### src/rtl/uart_pkg.sv
// Shared types and bit-rate constants for the UART link partner.
package uart_pkg;

    localparam int DivWidth = 13;

    localparam logic [1:0] RateDefault = 2'd0;
    localparam logic [1:0] Rate2604    = 2'd1;
    localparam logic [1:0] Rate1302    = 2'd2;
    localparam logic [1:0] Rate434     = 2'd3;

    localparam logic [DivWidth-1:0] Div5207 = 13'd5207;
    localparam logic [DivWidth-1:0] Div2604 = 13'd2604;
    localparam logic [DivWidth-1:0] Div1302 = 13'd1302;
    localparam logic [DivWidth-1:0] Div434  = 13'd434;

    typedef enum logic [1:0] {
        TX_IDLE,
        TX_START,
        TX_DATA,
        TX_STOP
    } tx_state_t;

    typedef enum logic [2:0] {
        RX_IDLE,
        RX_START,
        RX_DATA,
        RX_STOP,
        RX_BREAK
    } rx_state_t;

    function automatic logic [DivWidth-1:0] rateDiv(input logic [1:0] rateSel,
                                                    input logic [DivWidth-1:0] defaultDiv);
        logic [DivWidth-1:0] div;
        case (rateSel)
            Rate2604: div = Div2604;
            Rate1302: div = Div1302;
            Rate434:  div = Div434;
            default:  div = defaultDiv;
        endcase
        return div;
    endfunction

endpackage

### src/rtl/uart_link_partner_if.sv
// Parallel byte-stream side of the link partner: TX and RX valid/ready plus RX status pulses.
interface uart_link_partner_if;

    logic [7:0] tx_byte;
    logic       tx_valid;
    logic       tx_ready;
    logic [7:0] rx_byte;
    logic       rx_valid;
    logic       rx_ready;
    logic       rx_err;
    logic       rx_overrun;

    modport master (
        output tx_byte, tx_valid, rx_ready,
        input  tx_ready, rx_byte, rx_valid, rx_err, rx_overrun
    );

    modport slave (
        input  tx_byte, tx_valid, rx_ready,
        output tx_ready, rx_byte, rx_valid, rx_err, rx_overrun
    );

endinterface

### src/rtl/uart_link_rxbuf.sv
// Two-entry receive FIFO; head reads as zero when empty.
module uart_link_rxbuf (
    input  logic       clk,
    input  logic       nReset,
    input  logic       push,
    input  logic [7:0] pushData,
    input  logic       pop,
    output logic [7:0] headData,
    output logic [1:0] count,
    output logic       full,
    output logic       empty
);
    import uart_pkg::*;

    logic [7:0] mem [2];
    logic       wrPtr;
    logic       rdPtr;
    logic       doPush;
    logic       doPop;

    assign full     = (count == 2'd2);
    assign empty    = (count == 2'd0);
    assign doPush   = push && !full;
    assign doPop    = pop && !empty;
    assign headData = empty ? 8'h00 : mem[rdPtr];

    always_ff @(posedge clk or negedge nReset) begin
        if (!nReset) begin
            mem[0] <= 8'h00;
            mem[1] <= 8'h00;
            wrPtr  <= 1'b0;
            rdPtr  <= 1'b0;
            count  <= 2'd0;
        end else begin
            if (doPush) begin
                mem[wrPtr] <= pushData;
                wrPtr      <= ~wrPtr;
            end
            if (doPop) begin
                rdPtr <= ~rdPtr;
            end
            case ({doPush, doPop})
                2'b10:   count <= count + 2'd1;
                2'b01:   count <= count - 2'd1;
                default: count <= count;
            endcase
        end
    end

endmodule

### src/rtl/uart_link_partner.sv
// 8N1 link partner with RTS/CTS: parallel bytes to serial_out, serial_in to a buffered byte stream.
//  state     | meaning
//  TX_IDLE   | line high, accepting a byte when peer not full
//  TX_START  | start bit (low) for one bit period
//  TX_DATA   | 8 data bits, LSB first
//  TX_STOP   | stop bit (high) for one bit period
//  RX_IDLE   | waiting for falling edge on synchronized line
//  RX_START  | half-period wait, then confirm start bit
//  RX_DATA   | sampling 8 data bits at bit centres
//  RX_STOP   | sampling stop bit; push, overrun or framing error
//  RX_BREAK  | line held low after framing error, wait for high
module uart_link_partner #(
    parameter int DefaultDiv = 5207,
    parameter int RxDepth    = 2
) (
    input  logic                clk,
    input  logic                nReset,
    input  logic [1:0]          rate_sel,
    uart_link_partner_if.slave  bus,
    output logic                serial_out,
    input  logic                serial_in,
    input  logic                peer_rts,
    output logic                cts_out
);
    import uart_pkg::*;

    logic [DivWidth-1:0] curDiv;
    assign curDiv = rateDiv(rate_sel, DivWidth'(DefaultDiv));

    tx_state_t           txState, txStateNext;
    logic [DivWidth-1:0] txCnt, txCntNext;
    logic [DivWidth-1:0] txDiv, txDivNext;
    logic [2:0]          txBit, txBitNext;
    logic [7:0]          txShift, txShiftNext;
    logic                serialOutQ, serialOutNext;
    logic                txArmed;
    logic                txReady;
    logic                txFire;

    assign txReady     = txArmed && (txState == TX_IDLE) && !peer_rts;
    assign txFire      = txReady && bus.tx_valid;
    assign bus.tx_ready = txReady;
    assign serial_out  = serialOutQ;

    always_ff @(posedge clk or negedge nReset) begin
        if (!nReset) begin
            txState    <= TX_IDLE;
            txCnt      <= '0;
            txDiv      <= '0;
            txBit      <= '0;
            txShift    <= '0;
            serialOutQ <= 1'b1;
            txArmed    <= 1'b0;
        end else begin
            txState    <= txStateNext;
            txCnt      <= txCntNext;
            txDiv      <= txDivNext;
            txBit      <= txBitNext;
            txShift    <= txShiftNext;
            serialOutQ <= serialOutNext;
            txArmed    <= 1'b1;
        end
    end

    // Counters load period-1 and expire at zero, so each level lasts exactly one period.
    always_comb begin
        txStateNext   = txState;
        txCntNext     = txCnt;
        txDivNext     = txDiv;
        txBitNext     = txBit;
        txShiftNext   = txShift;
        serialOutNext = serialOutQ;
        case (txState)
            TX_IDLE: begin
                serialOutNext = 1'b1;
                if (txFire) begin
                    txShiftNext   = bus.tx_byte;
                    txDivNext     = curDiv;
                    txCntNext     = curDiv - 1'b1;
                    serialOutNext = 1'b0;
                    txStateNext   = TX_START;
                end
            end
            TX_START: begin
                if (txCnt == '0) begin
                    txCntNext     = txDiv - 1'b1;
                    txBitNext     = 3'd0;
                    serialOutNext = txShift[0];
                    txStateNext   = TX_DATA;
                end else begin
                    txCntNext = txCnt - 1'b1;
                end
            end
            TX_DATA: begin
                if (txCnt == '0) begin
                    txCntNext = txDiv - 1'b1;
                    if (txBit == 3'd7) begin
                        serialOutNext = 1'b1;
                        txStateNext   = TX_STOP;
                    end else begin
                        txBitNext     = txBit + 3'd1;
                        txShiftNext   = txShift >> 1;
                        serialOutNext = txShift[1];
                    end
                end else begin
                    txCntNext = txCnt - 1'b1;
                end
            end
            TX_STOP: begin
                if (txCnt == '0) begin
                    txStateNext = TX_IDLE;
                end else begin
                    txCntNext = txCnt - 1'b1;
                end
            end
            default: txStateNext = TX_IDLE;
        endcase
    end

    logic                syncA, rxS;
    rx_state_t           rxState, rxStateNext;
    logic [DivWidth-1:0] rxCnt, rxCntNext;
    logic [DivWidth-1:0] rxDiv, rxDivNext;
    logic [2:0]          rxBit, rxBitNext;
    logic [7:0]          rxShift, rxShiftNext;
    logic                rxPush, rxErrSet, rxOvrSet;
    logic                rxErrQ, rxOvrQ, ctsQ;
    logic                rxBusy;
    logic [7:0]          bufHead;
    logic [1:0]          bufCount;
    logic                bufFull, bufEmpty;

    assign rxBusy         = (rxState != RX_IDLE) && (rxState != RX_BREAK);
    assign bus.rx_valid   = !bufEmpty;
    assign bus.rx_byte    = bufHead;
    assign bus.rx_err     = rxErrQ;
    assign bus.rx_overrun = rxOvrQ;
    assign cts_out        = ctsQ;

    uart_link_rxbuf rxBuf (
        .clk      (clk),
        .nReset   (nReset),
        .push     (rxPush),
        .pushData (rxShift),
        .pop      (bus.rx_ready),
        .headData (bufHead),
        .count    (bufCount),
        .full     (bufFull),
        .empty    (bufEmpty)
    );

    always_ff @(posedge clk or negedge nReset) begin
        if (!nReset) begin
            syncA   <= 1'b1;
            rxS     <= 1'b1;
            rxState <= RX_IDLE;
            rxCnt   <= '0;
            rxDiv   <= '0;
            rxBit   <= '0;
            rxShift <= '0;
            rxErrQ  <= 1'b0;
            rxOvrQ  <= 1'b0;
            ctsQ    <= 1'b1;
        end else begin
            syncA   <= serial_in;
            rxS     <= syncA;
            rxState <= rxStateNext;
            rxCnt   <= rxCntNext;
            rxDiv   <= rxDivNext;
            rxBit   <= rxBitNext;
            rxShift <= rxShiftNext;
            rxErrQ  <= rxErrSet;
            rxOvrQ  <= rxOvrSet;
            // A frame in flight reserves a slot, so a peer honouring CTS never overruns.
            ctsQ    <= ({1'b0, bufCount} + {2'b00, rxBusy}) < 3'(RxDepth);
        end
    end

    always_comb begin
        rxStateNext = rxState;
        rxCntNext   = rxCnt;
        rxDivNext   = rxDiv;
        rxBitNext   = rxBit;
        rxShiftNext = rxShift;
        rxPush      = 1'b0;
        rxErrSet    = 1'b0;
        rxOvrSet    = 1'b0;
        case (rxState)
            RX_IDLE: begin
                if (!rxS) begin
                    rxDivNext   = curDiv;
                    rxCntNext   = (curDiv >> 1) - 1'b1;
                    rxStateNext = RX_START;
                end
            end
            RX_START: begin
                if (rxCnt == '0) begin
                    if (!rxS) begin
                        rxCntNext   = rxDiv - 1'b1;
                        rxBitNext   = 3'd0;
                        rxStateNext = RX_DATA;
                    end else begin
                        rxStateNext = RX_IDLE;
                    end
                end else begin
                    rxCntNext = rxCnt - 1'b1;
                end
            end
            RX_DATA: begin
                if (rxCnt == '0) begin
                    rxShiftNext = {rxS, rxShift[7:1]};
                    rxCntNext   = rxDiv - 1'b1;
                    if (rxBit == 3'd7) begin
                        rxStateNext = RX_STOP;
                    end else begin
                        rxBitNext = rxBit + 3'd1;
                    end
                end else begin
                    rxCntNext = rxCnt - 1'b1;
                end
            end
            RX_STOP: begin
                if (rxCnt == '0) begin
                    if (rxS) begin
                        rxPush      = !bufFull;
                        rxOvrSet    = bufFull;
                        rxStateNext = RX_IDLE;
                    end else begin
                        rxErrSet    = 1'b1;
                        rxStateNext = RX_BREAK;
                    end
                end else begin
                    rxCntNext = rxCnt - 1'b1;
                end
            end
            RX_BREAK: begin
                if (rxS) begin
                    rxStateNext = RX_IDLE;
                end
            end
            default: rxStateNext = RX_IDLE;
        endcase
    end

endmodule

### src/flat_wrapper.sv
// flat-port wrapper written by rule: the top's interface ports become plain ports
module uart_link_partner_flat import uart_pkg::*;
#(
    parameter int DefaultDiv = 5207,
    parameter int RxDepth    = 2
)
  (clk, nReset, rate_sel, serial_out, serial_in, peer_rts, cts_out, bus_tx_byte, bus_tx_valid, bus_rx_ready, bus_tx_ready, bus_rx_byte, bus_rx_valid, bus_rx_err, bus_rx_overrun);
  uart_link_partner_if bus_i ();
  input  logic clk;
  input  logic nReset;
  input  logic [1:0] rate_sel;
  output logic serial_out;
  input  logic serial_in;
  input  logic peer_rts;
  output logic cts_out;
  input wire logic [$bits(bus_i.tx_byte)-1:0] bus_tx_byte;
  input wire logic [$bits(bus_i.tx_valid)-1:0] bus_tx_valid;
  input wire logic [$bits(bus_i.rx_ready)-1:0] bus_rx_ready;
  output wire logic [$bits(bus_i.tx_ready)-1:0] bus_tx_ready;
  output wire logic [$bits(bus_i.rx_byte)-1:0] bus_rx_byte;
  output wire logic [$bits(bus_i.rx_valid)-1:0] bus_rx_valid;
  output wire logic [$bits(bus_i.rx_err)-1:0] bus_rx_err;
  output wire logic [$bits(bus_i.rx_overrun)-1:0] bus_rx_overrun;
  assign bus_i.tx_byte = bus_tx_byte;
  assign bus_i.tx_valid = bus_tx_valid;
  assign bus_i.rx_ready = bus_rx_ready;
  assign bus_tx_ready = bus_i.tx_ready;
  assign bus_rx_byte = bus_i.rx_byte;
  assign bus_rx_valid = bus_i.rx_valid;
  assign bus_rx_err = bus_i.rx_err;
  assign bus_rx_overrun = bus_i.rx_overrun;
  uart_link_partner #(.DefaultDiv(DefaultDiv), .RxDepth(RxDepth)) u_core (.clk(clk), .nReset(nReset), .rate_sel(rate_sel), .bus(bus_i), .serial_out(serial_out), .serial_in(serial_in), .peer_rts(peer_rts), .cts_out(cts_out));
endmodule
### config.mk
export PLATFORM = ihp-sg13g2
export DESIGN_NAME = uart_link_partner_flat
export DESIGN_NICKNAME = d
export VERILOG_FILES = /design/src/rtl/uart_pkg.sv /design/src/rtl/uart_link_partner_if.sv /design/src/rtl/uart_link_rxbuf.sv /design/src/rtl/uart_link_partner.sv /design/src/flat_wrapper.sv
export SDC_FILE = /design/constraint.sdc
export NUM_CORES = 1
export LEC_CHECK = 0
export BUFFER_PORTS_ARGS = -buffer_cell sg13g2_buf_2
export CORE_MARGIN = 20
export CORE_UTILIZATION = 51
export CTS_BUF_LIST = sg13g2_buf_2
export CTS_CLUSTER_SIZE = 7
export DETAILED_ROUTE_END_ITERATION = 16
export GPL_ROUTABILITY_DRIVEN = 0
export PLACE_DENSITY = 0.76
export SKIP_LAST_GASP = 1
export SYNTH_ARGS = -nofsm -noshare
export SYNTH_HDL_FRONTEND = slang
export SYNTH_HIERARCHICAL = 1
export SYNTH_SLANG_ARGS = --single-unit
### constraint.sdc
create_clock -name clk -period 3 [get_ports clk]
set_input_delay 0.6 -clock clk [delete_from_list [all_inputs] [get_ports clk]]
set_output_delay 0.6 -clock clk [all_outputs]
set_load 0.05 [all_outputs]
==> results.txt, run 1 <==
status = finished, violations left
failing checks = fanout limit
LEAKAGE = 0.599 µW
Synth Register Bits = 96
Critical Path Fanout Max = 8
RSZ-0062 raised after global routing = false
Syn Inst Count = 615
Rows = 36
Die Wd = 180 µm
Post-CTS Resized = 0
Final WS setup = 0.943 ns
TritonCTS clock tree = done
CTS Buf Count = 17
CP max stage delay = 0.34 ns
DR vias = 4570
most common cell after layout, fill and taps aside = dfrbpq_1
multi-input combinational cell area = 4600 µm²
Net Switching = 1140 µW
Yosys warning count = 5
Seq/Total Area, Yosys = 46.8%
H-tree depth = 4
Post-CTS Setup Inserts = 0
Iter 0 DRT Violations = 312
worst r2r dst = u_core/rxBuf/mem[0]
vias in the first global route = 4487
PortBufs = 29
Post-layout nets = 679
CP startpoint kind = flip-flop
clk buf depth = 2
largest net degree at the start of global routing = 17
# DRC = 0
routed length per instance = 25.3 µm
proportion of layout cells with a drive suffix above 1 = 9.38%
r2r worst-path depth = 8
fin crit period = 2.06 ns
final antenna-violating net count = 0
post-route setup TNS = 0 ns
VDD IR max = 6.38 mV
Hold Path Sink = u_core/rxS
worst skew pair latency = 0.34 ns
endpoint kind of the worst setup timing path = flip-flop
io pins = 30
Metal3 routed WL = 7690 µm
initial antenna violation count = 0
WL final = 16700 µm
num tapcells = 0
synthesized area = 10000 µm²
# diodes = 0
worst path cell trace = nor4_2, nand2_1, nor2_1, nand2_1, nor3_1, inv_1, nor3_2, mux2_1
hold path startpoint = u_core/syncA
Synth top area share = 46.8%
post-DP HPWL = 12900 µm
final hold violation count = 0
Syn Nets = 631
Min-Delay Path Class = reg -> reg
Sink Count = 96
CTS Hold Bufs = 0
Achievable Freq = 486 MHz
initial cell density of the core = 52.8%
sequential share of power = 62.6%
CTS clk-pin slew, worst paths = 0.07 ns
Reg area = 4700 µm²
worst hold path depth = 0
Slew Viols, Final = 0
reg2reg start = u_core/rxCnt[0]
DRT Metal2 WL = 8530 µm
relative slew slack = 83.2%
WP data required = 3.22 ns
DP Worst Slack = 0.941 ns
Layout Area Growth over Synthesis = 1.95%
via/cell ratio = 6.91
Avg Inst Size Synth = 16.3 µm²
Cell variety after synth = 37
CTS root buf = buf_2
slowest stage cell on the critical path = nor3_2
P_int = 2750 µW
GRT overflow = 0
fin crit share = 68.6%
most frequent cells in the layout = dfrbpq_1 (96), o21ai_1 (72), nand2_1 (58)
# placed instances = 644
R2R setup slack = 0.94 ns
die footprint = 32500 µm²
Logic pwr share = 27.8%
clock group share of total power = 9.6%
first-pass GRT wire length = 27500 µm
Worst Setup SP = u_core/rxCnt[0]
Power Dens Cells = 379 nW/µm²
fin cells = 661
Switching Fraction = 29.3%
Final Power = 3880 µW
Least-Margin Pin Slew = 0.420 ns
gr usage total = 6.98%
Synth area leader = dfrbpq_1
synth top area cells = dfrbpq_1 (47%), mux2_1 (7.8%), o21ai_1 (6.5%)
crit path DAT = 2.27 ns
Crit path top cell by count = nand2_1
# setup viols final = 0
drt pass-1 iters = 5
Crit Path Category = reg -> reg
Die Y = 180 µm
WL Metal4 = 535 µm
maxcap violations = 0
# fillers = 1025
pins over their fanout limit = 1
top_reg_cell synth = dfrbpq_1
Worst Skew = 0.0176 ns
core area = 19000 µm²
## critical path: cells and delay by family (launching register included)
kind,cells,cell delay [ns]
flops,1,0.25
mux,1,0.24
buf+inv,1,0.14
simple gates,6,1.32
## metal layers
metal	GRT usage, %	vias to the layer above	share of wire, %
Metal1	-	2320	-
Metal3	11.4	125	46
Metal5	0	-	0
Metal4	0.165	0	3.2
Metal2	17.1	2125	51
## power by group through the flow
| stage | Sequential [µW] | Combinational (µW) | Clock [µW] |
|---|---|---|---|
| floorplan | 2350 | 933 | 0 |
| global placement | 2440 | 1020 | 0 |
| detailed placement | 2470 | 1050 | 0 |
| CTS | 2430 | 1070 | 385 |
| global route | 2460 | 1210 | 429 |
| finish | 2430 | 1080 | 371 |
## cell families after synthesis
kind of cell | synth area share (%)
flip-flops | 46.8
other | 0.0723
AND/OR/NAND/NOR | 20.7
buffers and inverters | 7.30
XOR/XNOR | 1.59
multiplexers | 7.77
AO/OA/AOI/OAI | 15.8
## worst max path at each step
stage                     slack, ns                   end  depth (start not counted)
final                          0.94   u_core/rxBuf/mem[0]                          8
after global routing           0.76   u_core/rxBuf/mem[0]                          8
after CTS                      0.94   u_core/rxBuf/mem[0]                          8
after detailed placement       0.94   u_core/rxBuf/mem[0]                          8
after global placement         1.09   u_core/rxBuf/mem[3]                          8
after floorplan                1.29  u_core/rxBuf/mem[10]                          9
## synthesized netlist by cell type, types with 8 or more instances
library cell  number
mux2_1            43
nand2_1           58
nor2_1            49
nand3_1           13
a21o_1             8
buf_1             20
nor3_1            33
o21ai_1           72
a221oi_1          24
inv_1             34
nand2b_1          17
a21oi_1           44
dfrbpq_1          96
and2_1            11
buf_2             10
nor4_1             8
## per-stage QoR
step / hold WS (ns) / area [µm²] / util (%)
floorplan: 0.184 / 10000 / -
global placement: 0.185 / 10100 / 53.0
detailed placement: 0.185 / 10100 / 53.0
CTS: 0.205 / 10200 / 53.9
global route: 0.224 / 10200 / 53.9
finish: 0.205 / 10200 / 53.9
## state kept, by name (all words and copies together) (netlist names)
register,cells
u_core/bus.rx_err,1
u_core/bus.rx_overrun,1
u_core/cts_out,1
u_core/rxBit,3
u_core/rxBuf/count,2
u_core/rxBuf/mem,16
u_core/rxBuf/rdPtr,1
u_core/rxBuf/wrPtr,1
u_core/rxCnt,13
u_core/rxDiv,8
u_core/rxS,1
u_core/rxShift,8
u_core/rxState,3
u_core/serial_out,1
u_core/syncA,1
u_core/txArmed,1
u_core/txBit,3
u_core/txCnt,13
u_core/txDiv,8
u_core/txShift,8
u_core/txState,2
## area by class of cell
type	count	area share [%]
Inverter	34	1.81
Tie cell	1	0.0709
Multi-Input combinational cell	439	44.9
Sequential cell	96	45.9
Clock buffer	17	1.51
Timing Repair Buffer	74	5.76
Note: power is estimated with default switching activity, not from simulation.
==> inputs of run 2 (changes only) <==
--- a/config.mk
+++ b/config.mk
@@ -12,7 +12,7 @@
 export CTS_CLUSTER_SIZE = 7
 export DETAILED_ROUTE_END_ITERATION = 16
 export GPL_ROUTABILITY_DRIVEN = 0
-export PLACE_DENSITY = 0.76
+export PLACE_DENSITY = 0.79
 export SKIP_LAST_GASP = 1
 export SYNTH_ARGS = -nofsm -noshare
 export SYNTH_HDL_FRONTEND = slang
==> constraint.sdc (replaced) <==
create_clock -name clk -period 1.75 [get_ports clk]
set_input_delay 0.35 -clock clk [delete_from_list [all_inputs] [get_ports clk]]
set_output_delay 0.35 -clock clk [all_outputs]
set_load 0.05 [all_outputs]
==> run 2 against run 1 <==
- critical path depth increased by 1
- non-clock buffer count up 18
- utilization up 0.84 points
- die area is the same
- sequential share of layout area is 0.71 points lower
- the flow still finishes with violations (fanout limit)
- cell count grew 2.7%
- sequential cell count is the same
- maximum frequency grew 24%
- via count increased by 2.9%
- largest cell class unchanged
==> results.txt, run 2 (synthesis gave the netlist of run 1 again) <==
worst path cell trace = nor4_2, nand2_1, nor2_2, nand2_2, nor3_1, inv_1, nor3_2, buf_2, mux2_1
# DRC = 0
vias in the first global route = 4592
most frequent cells in the layout = dfrbpq_1 (96), o21ai_1 (72), nand2_1 (57), buf_1 (57), buf_2 (52)
largest net degree at the start of global routing = 17
fin crit period = 1.65 ns
CP startpoint kind = flip-flop
gr usage total = 7.00%
Iter 0 DRT Violations = 277
final instance area = 10400 µm²
LEAKAGE = 0.581 µW
Reg area = 4700 µm²
Die Wd = 180 µm
routed length per instance = 25.2 µm
Die Y = 180 µm
drt pass-1 iters = 4
Achievable Freq = 605 MHz
final hold violation count = 0
first-pass GRT wire length = 27700 µm
Final Power = 6690 µW
# fillers = 1061
Rows = 36
CTS clk-pin slew, worst paths = 0.08 ns
worst skew pair latency = 0.34 ns
top flop regs = u_core/rxBuf/mem: 16 flops, u_core/rxCnt: 13 flops, u_core/txCnt: 13 flops
maxcap violations = 0
final antenna-violating net count = 0
CP max stage delay = 0.24 ns
DR vias = 4703
Worst Skew = 0.0141 ns
fin crit share = 94.4%
TritonCTS clock tree = done
WL final = 17100 µm
Layout Area Growth over Synthesis = 3.54%
failing checks = fanout limit
H-tree depth = 4
Least-Margin Pin Slew = 0.380 ns
VDD IR max = 6.28 mV
crit path DAT = 1.87 ns
post-DP HPWL = 13000 µm
Slew Viols, Final = 0
multi-input combinational cell area = 4620 µm²
endpoint kind of the worst setup timing path = flip-flop
GRT overflow = 0
relative slew slack = 84.9%
proportion of layout cells with a drive suffix above 1 = 10.5%
placed cell area = 10200 µm²
# setup viols final = 0
die footprint = 32500 µm²
Biggest register = u_core/rxBuf/mem
pins over their fanout limit = 1
CTS Hold Bufs = 0
io pins = 30
WP data required = 1.97 ns
clk buf depth = 2
status = finished, violations left
CTS root buf = buf_2
initial cell density of the core = 52.8%
# diodes = 0
slowest stage cell on the critical path = dfrbpq_1
Post-layout nets = 697
Crit Path Category = reg -> reg
PortBufs = 29
CTS Buf Count = 17
RSZ-0062 raised after global routing = false
Power Dens Cells = 644 nW/µm²
num tapcells = 0
Min-Delay Path Class = in -> reg
via/cell ratio = 6.93
post-route setup TNS = 0 ns
most common cell after layout, fill and taps aside = dfrbpq_1
max reg flops = 16
Final WS setup = 0.0975 ns
initial antenna violation count = 0
Sink Count = 96
core area = 19000 µm²
Critical Path Fanout Max = 8
DP Worst Slack = -0.00777 ns
-- run 2: cell types whose count changed in the layout (fill, tap and decap cells not counted), sizes merged --
cell and change:
buf +18
-- run 2: layout make-up --
type	count	share of cell area, %
Multi-Input combinational cell	439	44.4
Timing Repair Buffer	92	7.03
Tie cell	1	0.0698
Sequential cell	96	45.2
Inverter	34	1.78
Clock buffer	17	1.48
-- run 2: metrics by stage --
stage	utilization, %	hold WS (ns)	instances
2_1_floorplan	-	0.184	615
3_3_place_gp	53.6	0.187	658
3_5_place_dp	53.6	0.185	658
4_1_cts	54.5	0.0989	675
5_1_grt	54.7	0.0701	679
6_report	54.7	0.116	679
-- run 2: where the power goes --
group | switching (µW) | internal [µW]
clock network | 447 | 190
registers | 410 | 3760
logic | 1100 | 782
total | 1960 | 4740
-- run 2: repair_timing --
action | 4_1_cts | 5_1_grt
setup endpoints to repair | 16 | 17
pin swaps | 0 | 2
resized for setup | 1 | 2
setup buffers | 0 | 4
-- run 2: layer usage --
layer / wire, µm / track usage (%)
Metal2: 8670 / 17.4
Metal5: 36 / 0
Metal4: 915 / 0.137
Metal3: 7510 / 11.1
-- run 2: worst max-delay path, delay by kind of cell (launching register included) --
kind	cells	cell delay, ns
and+or+nand+nor	6	0.83
buffers and inverters	2	0.29
DFF	1	0.24
muxes	1	0.18
-- run 2: worst paths after layout --
check	cells after the start	startpoint	end	slack, ns
setup / recovery	9	u_core/rxCnt[1]	u_core/rxBuf/mem[8]	0.1
hold / removal	2	serial_in	u_core/syncA	0.12
setup reg to reg	9	u_core/rxCnt[1]	u_core/rxBuf/mem[8]	0.1
hold reg to reg	0	u_core/syncA	u_core/rxS	0.20
max in group asynchronous	3	nReset	u_core/rxState[0]	0.93
min in group asynchronous	1	nReset	u_core/txDiv[10]	0.27
==> inputs of run 3 (changes only) <==
--- a/config.mk
+++ b/config.mk
@@ -8,7 +8,7 @@
 export BUFFER_PORTS_ARGS = -buffer_cell sg13g2_buf_2
 export CORE_MARGIN = 20
 export CORE_UTILIZATION = 51
-export CTS_BUF_LIST = sg13g2_buf_2
+export CTS_BUF_LIST = sg13g2_buf_8
 export CTS_CLUSTER_SIZE = 7
 export DETAILED_ROUTE_END_ITERATION = 16
 export GPL_ROUTABILITY_DRIVEN = 0
==> run 3 against run 2 <==
- clock skew decreased by 0.0075 ns
- the run still ends with fanout limit unresolved
- wire length is 0.32% lower
- critical path depth fell by 2
- register-to-register slack better by 0.03 ns
- combinational power about the same
- sequential share of layout area is 1.1 points lower
- utilization is 1.3 points higher
- critical path type unchanged
- critical endpoint is now u_core/txCnt[6]
- die area did not move
- sequential power about the same
- sequential cell count unchanged
==> results.txt, run 3 (synthesis gave the netlist of run 1 again) <==
CTS root buf = buf_8
vias in the first global route = 4550
max reg flops = 16
Biggest register = u_core/rxBuf/mem
Sink Count = 96
top flop regs = u_core/rxBuf/mem: 16 flops, u_core/rxCnt: 13 flops, u_core/txCnt: 13 flops
worst path cell trace = or4_1, nor3_2, and2_2, buf_2, a22oi_1, o21ai_1, a21oi_1
num tapcells = 0
Least-Margin Pin Slew = 0.387 ns
die footprint = 32500 µm²
WL final = 17100 µm
clk buf depth = 2
io pins = 30
most common cell after layout, fill and taps aside = dfrbpq_1
Rows = 36
post-DP HPWL = 13000 µm
Critical Path Fanout Max = 8
drt pass-1 iters = 6
Worst Skew = 0.00661 ns
RSZ-0062 raised after global routing = false
worst skew pair latency = 0.23 ns
CP max stage delay = 0.29 ns
gr usage total = 7.04%
Slew Viols, Final = 0
final instance area = 10600 µm²
WP data required = 1.85 ns
hold path startpoint = u_core/syncA
H-tree depth = 4
status = finished, violations left
routed length per instance = 25.2 µm
post-layout util = 56.0%
Worst Setup SP = u_core/txCnt[0]
maxcap violations = 0
Achievable Freq = 617 MHz
PortBufs = 29
initial cell density of the core = 52.8%
fin crit share = 92.6%
via/cell ratio = 6.81
WL Metal4 = 772 µm
VDD IR max = 6.31 mV
final hold violation count = 0
reg2reg start = u_core/txCnt[0]
Min-Delay Path Class = reg -> reg
CP startpoint kind = flip-flop
CTS clk-pin slew, worst paths = 0.03 ns
TritonCTS clock tree = done
Power Dens Cells = 687 nW/µm²
Die Wd = 180 µm
Die Y = 180 µm
placed cell area = 10200 µm²
Crit Path Category = reg -> reg
GRT overflow = 0
initial antenna violation count = 0
Post-layout nets = 697
most frequent cells in the layout = dfrbpq_1 (96), o21ai_1 (72), nand2_1 (57), buf_1 (57), nor2_1 (48)
Layout Area Growth over Synthesis = 6.05%
DR vias = 4626
LEAKAGE = 0.577 µW
core area = 19000 µm²
endpoint kind of the worst setup timing path = flip-flop
Iter 0 DRT Violations = 211
relative slew slack = 84.6%
post-route setup TNS = 0 ns
proportion of layout cells with a drive suffix above 1 = 10.5%
# DRC = 0
pins over their fanout limit = 1
DRT Metal2 WL = 8710 µm
CTS Buf Count = 17
crit path DAT = 1.72 ns
# setup viols final = 0
failing checks = fanout limit
slowest stage cell on the critical path = or4_1
CTS Hold Bufs = 0
# diodes = 0
first-pass GRT wire length = 27700 µm
largest net degree at the start of global routing = 17
fin crit period = 1.62 ns
final antenna-violating net count = 0
Metal3 routed WL = 7580 µm
# fillers = 1026
==> run 3: cell types whose count changed in the layout (fill, tap and decap cells not counted) <==
cell	delta
buf_4	+1
buf_2	-18
buf_8	+17
==> run 3: worst max-delay path, delay by kind of cell, from the launching register on <==
kind | cells | cell delay (ns)
flip-flops | 1 | 0.22
AND/OR/NAND/NOR | 3 | 0.72
buffers and inverters | 1 | 0.14
AO/OA/AOI/OAI | 3 | 0.41
==> run 3: what timing repair did <==
item / in CTS / in global routing
setup buffers: 0 / 4
gates resized for setup: 1 / 3
setup endpoints to repair: 16 / 17
pin swaps: 0 / 2
gates cloned: 0 / 0
==> run 3: stage by stage <==
| step | total power [µW] | hold slack (ns) | std cells | setup slack (ns) |
|---|---|---|---|---|
| final | 7320 | 0.193 | 679 | 0.130 |
| after global routing | 7680 | 0.203 | 679 | 0.0142 |
| after CTS | 7290 | 0.194 | 675 | 0.0320 |
| after detailed placement | 6040 | 0.185 | 658 | -0.00777 |
| after global placement | 5950 | 0.187 | 658 | 0.0609 |
| after floorplan | 5630 | 0.184 | 615 | 0.0369 |
==> run 3: path summary, 6_finish.rpt <==
check | end | cells after the start | slack [ns]
setup / recovery | u_core/txCnt[6] | 7 | 0.13
max in group asynchronous | u_core/rxS | 3 | 0.83
hold reg to reg | u_core/rxS | 0 | 0.19
min in group asynchronous | u_core/txDiv[10] | 1 | 0.39
setup reg to reg | u_core/txCnt[6] | 7 | 0.13
hold / removal | u_core/rxS | 0 | 0.19
==> run 3: area by class of cell <==
class | instances | area, µm² | share of cell area (%)
flip-flops and latches | 96 | 4700 | 44.2
multi-input cells | 439 | 4620 | 43.3
repair buffers | 92 | 737 | 6.92
clock buffers | 17 | 401 | 3.77
inverters | 34 | 185 | 1.74
tie cells | 1 | 7.26 | 0.0682
==> run 3: report_power, final <==
part           internal [µW]  switching, µW  total [µW]
Sequential              3800            405        4200
Clock                    707            519        1230
Combinational            783           1110        1890
Total                   5290           2030        7320
==> run 3: per-layer routing <==
metal	part of all wire, %	vias up	global-route usage [%]
Metal4	4.5	2	0.123
Metal5	0.094	-	0
Metal3	44	152	11.2
Metal2	51	2107	17.6
Metal1	-	2365	-
